$ cat config.mk
export PLATFORM = ihp-sg13g2
export DESIGN_NAME = detect_arbiter
export DESIGN_NICKNAME = d
export VERILOG_FILES = /design/src/rtl/detect_arbiter_pkg.sv /design/src/rtl/detect_arbiter_rr_pick.sv /design/src/rtl/detect_arbiter.sv
export SDC_FILE = /design/constraint.sdc
export NUM_CORES = 1
export LEC_CHECK = 0
export ABC_AREA = 1
export BUFFER_PORTS_ARGS = -buffer_cell sg13g2_buf_2
export CAP_MARGIN = 40
export CORE_MARGIN = 24
export CORE_UTILIZATION = 45
export CTS_CLUSTER_SIZE = 4
export DETAILED_ROUTE_END_ITERATION = 8
export GPL_ROUTABILITY_DRIVEN = 0
export GPL_TIMING_DRIVEN = 0
export PLACE_DENSITY = 0.68
export SYNTH_ARGS = -nofsm -noshare
export SYNTH_HDL_FRONTEND = slang
export SYNTH_SLANG_ARGS = --single-unit
$ cat constraint.sdc
create_clock -name clk -period 2.6 [get_ports clk]
set_input_delay 0.13 -clock clk [delete_from_list [all_inputs] [get_ports clk]]
set_output_delay 0.13 -clock clk [all_outputs]
set_load 0.01 [all_outputs]
$ cat src/rtl/detect_arbiter_pkg.sv
// ============================================================================
// Module   : detect_arbiter_pkg
// Brief    : Shared types and constants for the detect_arbiter block.
// Revision : 1.0
// ============================================================================
`default_nettype none

package detect_arbiter_pkg;

    typedef enum logic [2:0] {
        ST_IDLE   = 3'd0,
        ST_CLEAR  = 3'd1,
        ST_FEED   = 3'd2,
        ST_DRAIN  = 3'd3,
        ST_REPORT = 3'd4
    } state_t;

    localparam int         C_DEF_N_CH  = 4;
    localparam int         C_DEF_LEN_W = 8;
    localparam int         C_DEF_CNT_W = 8;
    // Sequence recognised by the shared detector, first bit in the MSB.
    localparam logic [3:0] C_PATTERN   = 4'b0110;

endpackage

`default_nettype wire

$ cat src/rtl/detect_arbiter_rr_pick.sv
// ============================================================================
// Module   : rr_pick
// Brief    : Combinational round-robin picker: first request at or after ptr.
// Revision : 1.0
// ============================================================================
`default_nettype none

module rr_pick
    import detect_arbiter_pkg::*;
#(
    parameter int N     = C_DEF_N_CH,
    parameter int PTR_W = $clog2(N)
) (
    input  logic [N-1:0]     req,
    input  logic [PTR_W-1:0] ptr,
    output logic [N-1:0]     pick,
    output logic             valid
);

    logic [PTR_W:0] w_idx;

    always_comb begin
        pick  = '0;
        valid = 1'b0;
        w_idx = '0;
        for (int k = 0; k < N; k++) begin
            // ptr < N and k < N, so a single subtraction wraps the index.
            w_idx = {1'b0, ptr} + (PTR_W+1)'(k);
            if (w_idx >= (PTR_W+1)'(N)) begin
                w_idx = w_idx - (PTR_W+1)'(N);
            end
            if (!valid && req[w_idx[PTR_W-1:0]]) begin
                pick[w_idx[PTR_W-1:0]] = 1'b1;
                valid                  = 1'b1;
            end
        end
    end

endmodule

`default_nettype wire

$ cat src/rtl/detect_arbiter.sv
// ============================================================================
// Module   : detect_arbiter
// Brief    : Round-robin sharing of one 0110 detector among N serial channels.
// Revision : 1.0
// ============================================================================
`default_nettype none

module detect_arbiter
    import detect_arbiter_pkg::*;
#(
    parameter  int N_CH  = C_DEF_N_CH,
    parameter  int LEN_W = C_DEF_LEN_W,
    parameter  int CNT_W = C_DEF_CNT_W,
    localparam int CH_W  = $clog2(N_CH)
) (
    input  logic             clk,
    input  logic             reset,
    input  logic [N_CH-1:0]  req,
    input  logic [LEN_W-1:0] frame_len,
    input  logic [N_CH-1:0]  ch_bit,
    output logic [N_CH-1:0]  gnt,
    output logic             det_in,
    output logic             det_reset,
    input  logic             det_out,
    output logic             done,
    output logic [CH_W-1:0]  done_ch,
    output logic [CNT_W-1:0] match_count
);

    state_t           r_state;
    state_t           w_next;
    logic [CH_W-1:0]  r_ch;
    logic [CH_W-1:0]  r_ptr;
    logic [LEN_W-1:0] r_remain;
    logic [CNT_W-1:0] r_count;
    logic [CNT_W-1:0] w_count_inc;
    logic             w_counting;
    logic             r_det_reset;
    logic             r_done;
    logic [CH_W-1:0]  r_done_ch;
    logic [CNT_W-1:0] r_match_count;
    logic [N_CH-1:0]  w_pick;
    logic             w_valid;
    logic [CH_W-1:0]  w_pick_idx;

    rr_pick #(
        .N     (N_CH),
        .PTR_W (CH_W)
    ) u_rr_pick (
        .req   (req),
        .ptr   (r_ptr),
        .pick  (w_pick),
        .valid (w_valid)
    );

    always_comb begin
        w_pick_idx = '0;
        for (int k = 0; k < N_CH; k++) begin
            if (w_pick[k]) begin
                w_pick_idx = CH_W'(k);
            end
        end
    end

    always_ff @(posedge clk or posedge reset) begin
        if (reset) begin
            r_state <= ST_IDLE;
        end else begin
            r_state <= w_next;
        end
    end

    always_comb begin
        w_next = r_state;
        gnt    = '0;
        det_in = 1'b0;
        case (r_state)
            ST_IDLE: begin
                if (w_valid) begin
                    w_next = ST_CLEAR;
                end
            end
            ST_CLEAR: begin
                gnt    = N_CH'(1) << r_ch;
                w_next = (r_remain != '0) ? ST_FEED : ST_REPORT;
            end
            ST_FEED: begin
                gnt    = N_CH'(1) << r_ch;
                det_in = ch_bit[r_ch];
                if (r_remain == LEN_W'(1)) begin
                    w_next = ST_DRAIN;
                end
            end
            ST_DRAIN: begin
                gnt    = N_CH'(1) << r_ch;
                w_next = ST_REPORT;
            end
            ST_REPORT: begin
                gnt    = N_CH'(1) << r_ch;
                w_next = ST_IDLE;
            end
            default: begin
                w_next = ST_IDLE;
            end
        endcase
    end

    assign w_counting  = ((r_state == ST_FEED) || (r_state == ST_DRAIN)) && det_out;
    assign w_count_inc = (&r_count) ? r_count : r_count + CNT_W'(1);

    always_ff @(posedge clk or posedge reset) begin
        if (reset) begin
            r_ch          <= '0;
            r_ptr         <= '0;
            r_remain      <= '0;
            r_count       <= '0;
            r_det_reset   <= 1'b1;
            r_done        <= 1'b0;
            r_done_ch     <= '0;
            r_match_count <= '0;
        end else begin
            // Decoded from the next state so the detector reset is a clean flop output.
            r_det_reset <= !((w_next == ST_FEED) || (w_next == ST_DRAIN));
            r_done      <= (w_next == ST_REPORT);
            if ((r_state == ST_IDLE) && w_valid) begin
                r_ch     <= w_pick_idx;
                r_remain <= frame_len;
                r_count  <= '0;
            end
            if (r_state == ST_FEED) begin
                r_remain <= r_remain - LEN_W'(1);
            end
            if (w_counting) begin
                r_count <= w_count_inc;
            end
            // The final DRAIN-edge match is folded in while loading the report.
            if (w_next == ST_REPORT) begin
                r_done_ch     <= r_ch;
                r_match_count <= w_counting ? w_count_inc : r_count;
            end
            if (r_state == ST_REPORT) begin
                r_ptr <= (r_ch == CH_W'(N_CH - 1)) ? '0 : r_ch + CH_W'(1);
            end
        end
    end

    assign det_reset   = r_det_reset;
    assign done        = r_done;
    assign done_ch     = r_done_ch;
    assign match_count = r_match_count;

endmodule

`default_nettype wire

==> metrics.md, run 1 <==
| Metric | Value |
|---|---|
| Status | finished, final reports clean |
| Iter 0 DRT Violations | around 110 |
| Largest net degree at the start of global routing | 9 |
| R2r setup slk | approximately 0.63 ns |
| Mapped Nets | about 310 |
| H-tree depth | 3 |
| Number of antenna violations at the first check in global routing | 0 |
| TritonCTS buffer count | 9 |
| Synth warnings | 1 |
| Global-route wire length before repair | 11510 um |
| Worst Hold End | r_remain[3] |
| Clk sink count | 34 |
| Root buffer cell | buf_4 |
| GRT Total Usage | 0.05117 |
| Int Pwr | 0.001616 W |
| Ant diodes | 0 |
| NetSw | roughly 0.00085 W |
| Vias per cell | roughly 5.6 |
| # IOs | 36 |
| HP Class | input pin to flop |
| Mapped Cells | ~290 |
| Num tapcells | 0 |
| DR pass1 iterations | 4 |
| Worst Setup Start Kind | flop |
| Leak pwr | 263.6 nW |
| RSZ-0062 raised after global routing | no |
| # fillers | 531 |
| Hpwl dp | 5651 um |
| Arr. time, crit path | between 2 and 2.5 ns |
| Pwr dens | 544.3 nW/um^2 |
| Die span in x | roughly 140 um |
| Flops & latches, synth | 34 |
| Min cycle time layout | 1.974 ns |
| Clk buf depth | 2 |
| Max-cap violations | 0 |
| Post-layout total power | approximately 0.0025 W |
| CTS tree | done |
| Core footprint | about 8500 sq um |
| Row cnt | 24 |
| Path depth of the worst reg2reg path | 15 |
| Cell area after synthesis | 3957 sq um |
| Post-CTS setup buffer count | 0 |
| Fraction of layout cells with a size suffix above 1 | 0.2022 |
| Crit Path Class | flop to flop |
| Drt drc | 0 |
| Die area | ~20000 sq um |
| Vias in the first global route | between 2000 and 2500 |
| Slew margin rel. | 0.8956 |
| Hold path cells | 3 |
| Hold_buf cts | 0 |
| Fin crit share | 0.7592 |
| DR WL/cell | just over 20 um |
| # setup viols final | 0 |
| Combinational group share of total power | 0.444 |
| Worst clock skew | between 0.005 and 0.006 ns |
| Final Net Count | 371 |
| Clock latency on the worst-skew pair | about 0.22 ns |
| Drt total wl | 7179 um |
| VDD IR max | between 10 and 15 mV |
| Total congestion overflow | 0 |
| ANT nets after route | 0 |
| Max-fanout violation count | 0 |
| Crit end category | flop |
| Hold WS | ~0.11 ns |
| Reg power frac | 0.449 |
| Worst r2r src | r_ptr[0] |
| Register area share after synthesis | 0.4209 |
| Worst min-delay path startpoint | frame_len[3] |
| Final Max Tran Viols | 0 |
| R2R Path End | r_remain[7] |
| Mean post-synth cell area | roughly 14 sq um |
| I/O Buffers | 35 |
| Worst Max-Slew Pin Slew | between 0.2 and 0.3 ns |
| Die Y | 141.8 um |
| Crit path max fanout | 8 |
| Yosys cell types | 28 |
| Clock slew at reported path FFs | 0.04 ns |
| Resized cells post-CTS | 0 |
| Sw frac | 0.3450 |
| Fin Setup TNS | 0 ns |
| Synth-to-Final Area Change | 14.53% |
| WP data required | 2.70 ns |
| Power share of the clock group | 0.107 |
| Vias | approximately 2000 |
| Fmax | roughly 510 MHz |
| Fin. Hold Viols | 0 |
| Initial Util | 0.4660 |
[worst max-delay path by stage]
stage	endpoint	start	slack (ns)	cells past startpoint
2_1_floorplan	r_remain[1]	r_ptr[0]	1.39	13
3_3_place_gp	r_remain[7]	r_ptr[0]	1.24	13
3_5_place_dp	r_remain[7]	r_ptr[0]	0.64	15
4_1_cts	r_remain[7]	r_ptr[0]	0.62	15
5_1_grt	r_remain[7]	r_ptr[0]	0.47	15
6_report	r_remain[7]	r_ptr[0]	0.63	15
[cells in the final DEF, fill, tap and decap left out, drive strengths merged]
| cell type | synthesis | layout |
|---|---|---|
| nand3b | 4 | 4 |
| a21o | 5 | 5 |
| xnor2 | 9 | 9 |
| nor2b | 16 | 16 |
| nor4 | 1 | 1 |
| nand3 | 16 | 16 |
| nand2b | 4 | 4 |
| nand4 | 2 | 2 |
| dfrbpq | 34 | 34 |
| o21ai | 18 | 18 |
| and2 | 1 | 1 |
| nor2 | 39 | 39 |
| buf | 8 | 65 |
| nand2 | 76 | 76 |
| nor3 | 11 | 11 |
| a221oi | 1 | 1 |
| a21oi | 18 | 18 |
| inv | 29 | 35 |
| a22oi | 1 | 1 |
[logic make-up after synthesis]
logic type	Yosys count	share of synthesized area
and+or+nand+nor	170	0.3604
AOI/OAI and AO/OA	43	0.1050
xor gates and xnor gates	9	0.03301
buffers and inverters	37	0.08070
DFF	34	0.4209
[state kept, by name (all words and copies together) (netlist names)]
name / count
r_remain: 8
r_state: 2
match_count: 8
r_ptr: 2
r_ch: 2
done_ch: 2
det_reset: 1
done: 1
r_count: 8
[metrics by stage]
step / worst slack, ns / area (sq um) / utilization / instances
6_report: 0.6261 / 4532 / 0.5338 / 356
5_1_grt: 0.4662 / 4532 / 0.5338 / 356
2_1_floorplan: 1.390 / 3957 / - / 293
4_1_cts: 0.6189 / 4532 / 0.5338 / 356
3_5_place_dp: 0.6429 / 4369 / 0.5145 / 341
3_3_place_gp: 1.242 / 4275 / 0.5034 / 328
[worst max-delay path, stage by stage (launching register included)]
cell	delay (ns)
dfrbpq_1	0.24
buf_8	0.11
buf_1	0.16
xnor2_1	0.14
nand2_1	0.09
nand2_1	0.07
nand3_1	0.07
nor2_1	0.09
nor2b_2	0.05
buf_8	0.07
buf_1	0.15
nor2_2	0.18
buf_8	0.12
buf_1	0.19
nand2_2	0.07
o21ai_1	0.04
[final cells by class]
| type | count | area (sq um) | area share |
|---|---|---|---|
| clock buffers | 9 | 130.6 | 0.02882 |
| plain buffers | 8 | 141.5 | 0.03122 |
| flip-flops and latches | 34 | 1666 | 0.3675 |
| clock inverters | 6 | 32.66 | 0.007206 |
| multi-input cells | 222 | 1972 | 0.4351 |
| repair buffers | 48 | 411.9 | 0.09087 |
| inverters | 29 | 177.8 | 0.03923 |
[cells in the mapped netlist]
library cell  instances  area, sq um
nand2_1              64        464.5
dfrbpq_1             34         1666
nor2_1               34        246.8
inv_1                26        141.5
a21oi_1              18        163.3
o21ai_1              18        163.3
nand3_1              16        145.2
nor2b_1              15        136.1
nand2_2              12        130.6
nor3_1               10        90.72
xnor2_1               9        130.6
a21o_1                5        63.50
buf_8                 5        117.9
nor2_2                5        54.43
nand2b_1              4        36.29
nand3b_1              4        50.80
buf_1                 2        14.52
nand4_1               2        21.77
a221oi_1              1        14.52
a22oi_1               1        10.85
and2_1                1        9.072
buf_2                 1        9.072
inv_2                 1        7.258
inv_4                 1        10.89
inv_8                 1        18.14
nor2b_2               1        12.70
nor3_2                1        16.33
nor4_1                1        10.89
[power groups by stage]
stage	Clock [W]	Combinational (W)	Sequential, W
2_1_floorplan	0	0.000789	0.00111
3_3_place_gp	0	0.00106	0.00111
3_5_place_dp	0	0.00110	0.00112
4_1_cts	0.000266	0.00111	0.00111
5_1_grt	0.000289	0.00124	0.00113
6_report	0.000264	0.00109	0.00111
[metal layers]
metal / up-vias / wire length, um / GRT usage
Metal1: 1091 / - / -
Metal2: 882 / 3596 / 0.1202
Metal3: 22 / 3463 / 0.08597
Metal4: 0 / 119 / 0.002334
Metal5: - / 0 / 0
(Power assumes the default switching activity.)
==> run 2: changes to the inputs <==
--- a/config.mk
+++ b/config.mk
@@ -14,7 +14,7 @@
 export DETAILED_ROUTE_END_ITERATION = 8
 export GPL_ROUTABILITY_DRIVEN = 0
 export GPL_TIMING_DRIVEN = 0
-export PLACE_DENSITY = 0.68
+export PLACE_DENSITY = 0.71
 export SYNTH_ARGS = -nofsm -noshare
 export SYNTH_HDL_FRONTEND = slang
 export SYNTH_SLANG_ARGS = --single-unit
==> constraint.sdc (replaced) <==
create_clock -name clk -period 1.67 [get_ports clk]
set_input_delay 0.0835 -clock clk [delete_from_list [all_inputs] [get_ports clk]]
set_output_delay 0.0835 -clock clk [all_outputs]
set_load 0.01 [all_outputs]
==> run 2 against run 1 <==
Via count is 0.90% lower; critical endpoint is now r_remain[1]; clock skew is essentially flat; fmax up 32%; utilization increased by 0.88 points; highest routed layer unchanged; sequential cell count is the same.
==> metrics.md, run 2 (synthesized netlist as in run 1, its figures left out) <==
| Metric | Value |
|---|---|
| Die span in x | 141.8 um (unchanged) |
| Sw frac | 0.3442 (-0.0007782) |
| Vias per cell | 5.507 (-1.7%) |
| Largest net degree at the start of global routing | 9 (unchanged) |
| H-tree depth | 3 (unchanged) |
| R2r setup slk | 0.17 ns (-0.45 ns) |
| Fin. Hold Viols | 0 (unchanged) |
| Die Y | 141.8 um (unchanged) |
| Hold WS | 0.07340 ns (-0.03868 ns) |
| ANT nets after route | 0 (unchanged) |
| Int Pwr | 0.002604 W (+61%) |
| Clock slew at reported path FFs | 0.04 ns (about the same) |
| CTS tree | done |
| TritonCTS buffer count | 9 (unchanged) |
| Path depth of the worst reg2reg path | 15 (unchanged) |
| WP data required | 1.77 ns (-0.93 ns) |
| DR WL/cell | 20.80 um (+3.1%) |
| Root buffer cell | buf_4 |
| Drt total wl | 7466 um (+4.0%) |
| Crit Path Class | flop to flop |
| Crit end category | flop |
| Vias in the first global route | 2101 (+4.3%) |
| Fin crit share | 0.8958 (+0.1366) |
| Fin Setup TNS | 0 ns (unchanged) |
| R2R Path End | r_remain[1] |
| Clk sink count | 34 (unchanged) |
| Clk buf depth | 2 (unchanged) |
| Worst Max-Slew Pin Slew | 0.2568 ns (-0.004980 ns) |
| Max-cap violations | 0 (unchanged) |
| GRT Total Usage | 0.05447 (+0.003300) |
| Crit path max fanout | 8 (unchanged) |
| DR top layer | Metal4 |
| Combinational group share of total power | 0.462 (+0.018) |
| Metal4 routed WL | 168 um (+41%) |
| RSZ-0062 raised after global routing | no |
| Final Net Count | 374 (+0.81%) |
| DR pass1 iterations | 4 (unchanged) |
| Initial Util | 0.4660 (unchanged) |
| Wl on Metal2 | 3745 um (+4.1%) |
| Hold path cells | 3 (unchanged) |
| # setup viols final | 0 (unchanged) |
| Worst r2r src | r_ptr[0] |
| Power share of the clock group | 0.103 (-0.004) |
| Die area | 20100 sq um (unchanged) |
| Core footprint | 8491 sq um (unchanged) |
| Final core occ | 0.5425 (+0.008760) |
| Min cycle time layout | 1.496 ns (-0.4779 ns) |
| Max-fanout violation count | 0 (unchanged) |
| Pwr dens | 861.8 nW/um^2 (+58%) |
| Fmax | 668.5 MHz (+32%) |
| Most common cell after layout, fill and taps aside | nand2_1 |
| HP Class | input pin to flop |
| Reg power frac | 0.436 (-0.013) |
| Arr. time, crit path | 1.60 ns (-0.47 ns) |
| VDD IR max | 8.327 mV (-20%) |
| Final Max Tran Viols | 0 (unchanged) |
| # IOs | 36 (unchanged) |
| Metal3 wire length | 3553 um (+2.6%) |
| Fraction of layout cells with a size suffix above 1 | 0.2228 (+0.02059) |
| Ant diodes | 0 (unchanged) |
| Vias | 1977 (-0.90%) |
| NetSw | 0.001367 W (+61%) |
| Slew margin rel. | 0.8976 (+0.001986) |
| Worst Setup Start Kind | flop |
| Hpwl dp | 5754 um (+1.8%) |
| Row cnt | 24 (unchanged) |
| Num tapcells | 0 (unchanged) |
| I/O Buffers | 35 (unchanged) |
| Synth-to-Final Area Change | 16.41% |
| Clock latency on the worst-skew pair | 0.22 ns (about the same) |
| Iter 0 DRT Violations | 187 (+65%) |
| Global-route wire length before repair | 12360 um (+7.3%) |
| Worst clock skew | 0.005027 ns (-0.0003265 ns) |
| Number of antenna violations at the first check in global routing | 0 (unchanged) |
| Worst min-delay path startpoint | frame_len[3] |
| Drt drc | 0 (unchanged) |
| Worst Hold End | r_remain[3] |
| Status | finished, final reports clean |
| Commonest cells after routing, fill and taps aside | nand2_1 (64), buf_2 (37), nor2_1 (33), dfrbpq_1 (33), inv_1 (32) |
| Total congestion overflow | 0 (unchanged) |
| Leak pwr | 262.8 nW (-0.28%) |
## run 2: cell type report
class	count	area (sq um)
Fill cell	515	3885
Multi-Input combinational cell	222	1976
Sequential cell	34	1667
Timing Repair Buffer	51	480.8
Inverter	29	177.8
Buffer	8	141.5
Clock buffer	9	130.6
Clock inverter	6	32.66
## run 2: timing repair
item | CTS | global route
pin swaps | 2 | 2
hold buffers | 0 | 0
setup endpoints to repair | 9 | 8
setup buffers | 2 | 1
gates resized for setup | 6 | 8
## run 2: through the flow
stage               power (W)  std cells  worst slack, ns  cell area (sq um)
global route         0.004288        359          0.02466               4607
detailed placement   0.003472        341          -0.3016               4369
floorplan            0.002961        293           0.4602               3957
global placement     0.003392        328           0.3079               4275
finish               0.003970        359           0.1741               4607
CTS                  0.003925        358          0.02627               4558
## run 2: worst max-delay path by stage
| stage | slack (ns) | depth (start not counted) | startpoint | endpoint |
|---|---|---|---|---|
| global route | 0.02 | 17 | r_ptr[0] | r_remain[7] |
| floorplan | 0.46 | 13 | r_ptr[0] | r_remain[1] |
| finish | 0.17 | 15 | r_ptr[0] | r_remain[1] |
| detailed placement | -0.30 | 15 | r_ptr[0] | r_remain[1] |
| CTS | 0.03 | 15 | r_ptr[0] | r_remain[7] |
| global placement | 0.31 | 13 | r_ptr[0] | r_remain[1] |
## run 2: per-layer routing
metal / GRT usage / vias to the layer above
Metal5: 0 / -
Metal4: 0.002100 / 0
Metal3: 0.08669 / 22
Metal2: 0.1347 / 856
Metal1: - / 1099
## run 2: power by group through the flow
| stage | sequential, W | clock, W | combinational (W) |
|---|---|---|---|
| after global placement | 0.00174 | 0 | 0.00166 |
| after global routing | 0.00177 | 0.000456 | 0.00207 |
| final | 0.00173 | 0.000408 | 0.00183 |
| after floorplan | 0.00173 | 0 | 0.00123 |
| after detailed placement | 0.00174 | 0 | 0.00173 |
| after CTS | 0.00173 | 0.000419 | 0.00177 |
## run 2: critical path: stages (launching register included)
cell	delay [ns]
dfrbpq_2	0.22
buf_8	0.08
buf_4	0.10
xnor2_1	0.10
nand2_1	0.07
nand2_1	0.06
nand3_1	0.11
nor2_2	0.08
nor2b_2	0.04
buf_8	0.07
buf_4	0.09
nor2_2	0.09
buf_8	0.09
buf_8	0.08
nand2_2	0.04
o21ai_1	0.04
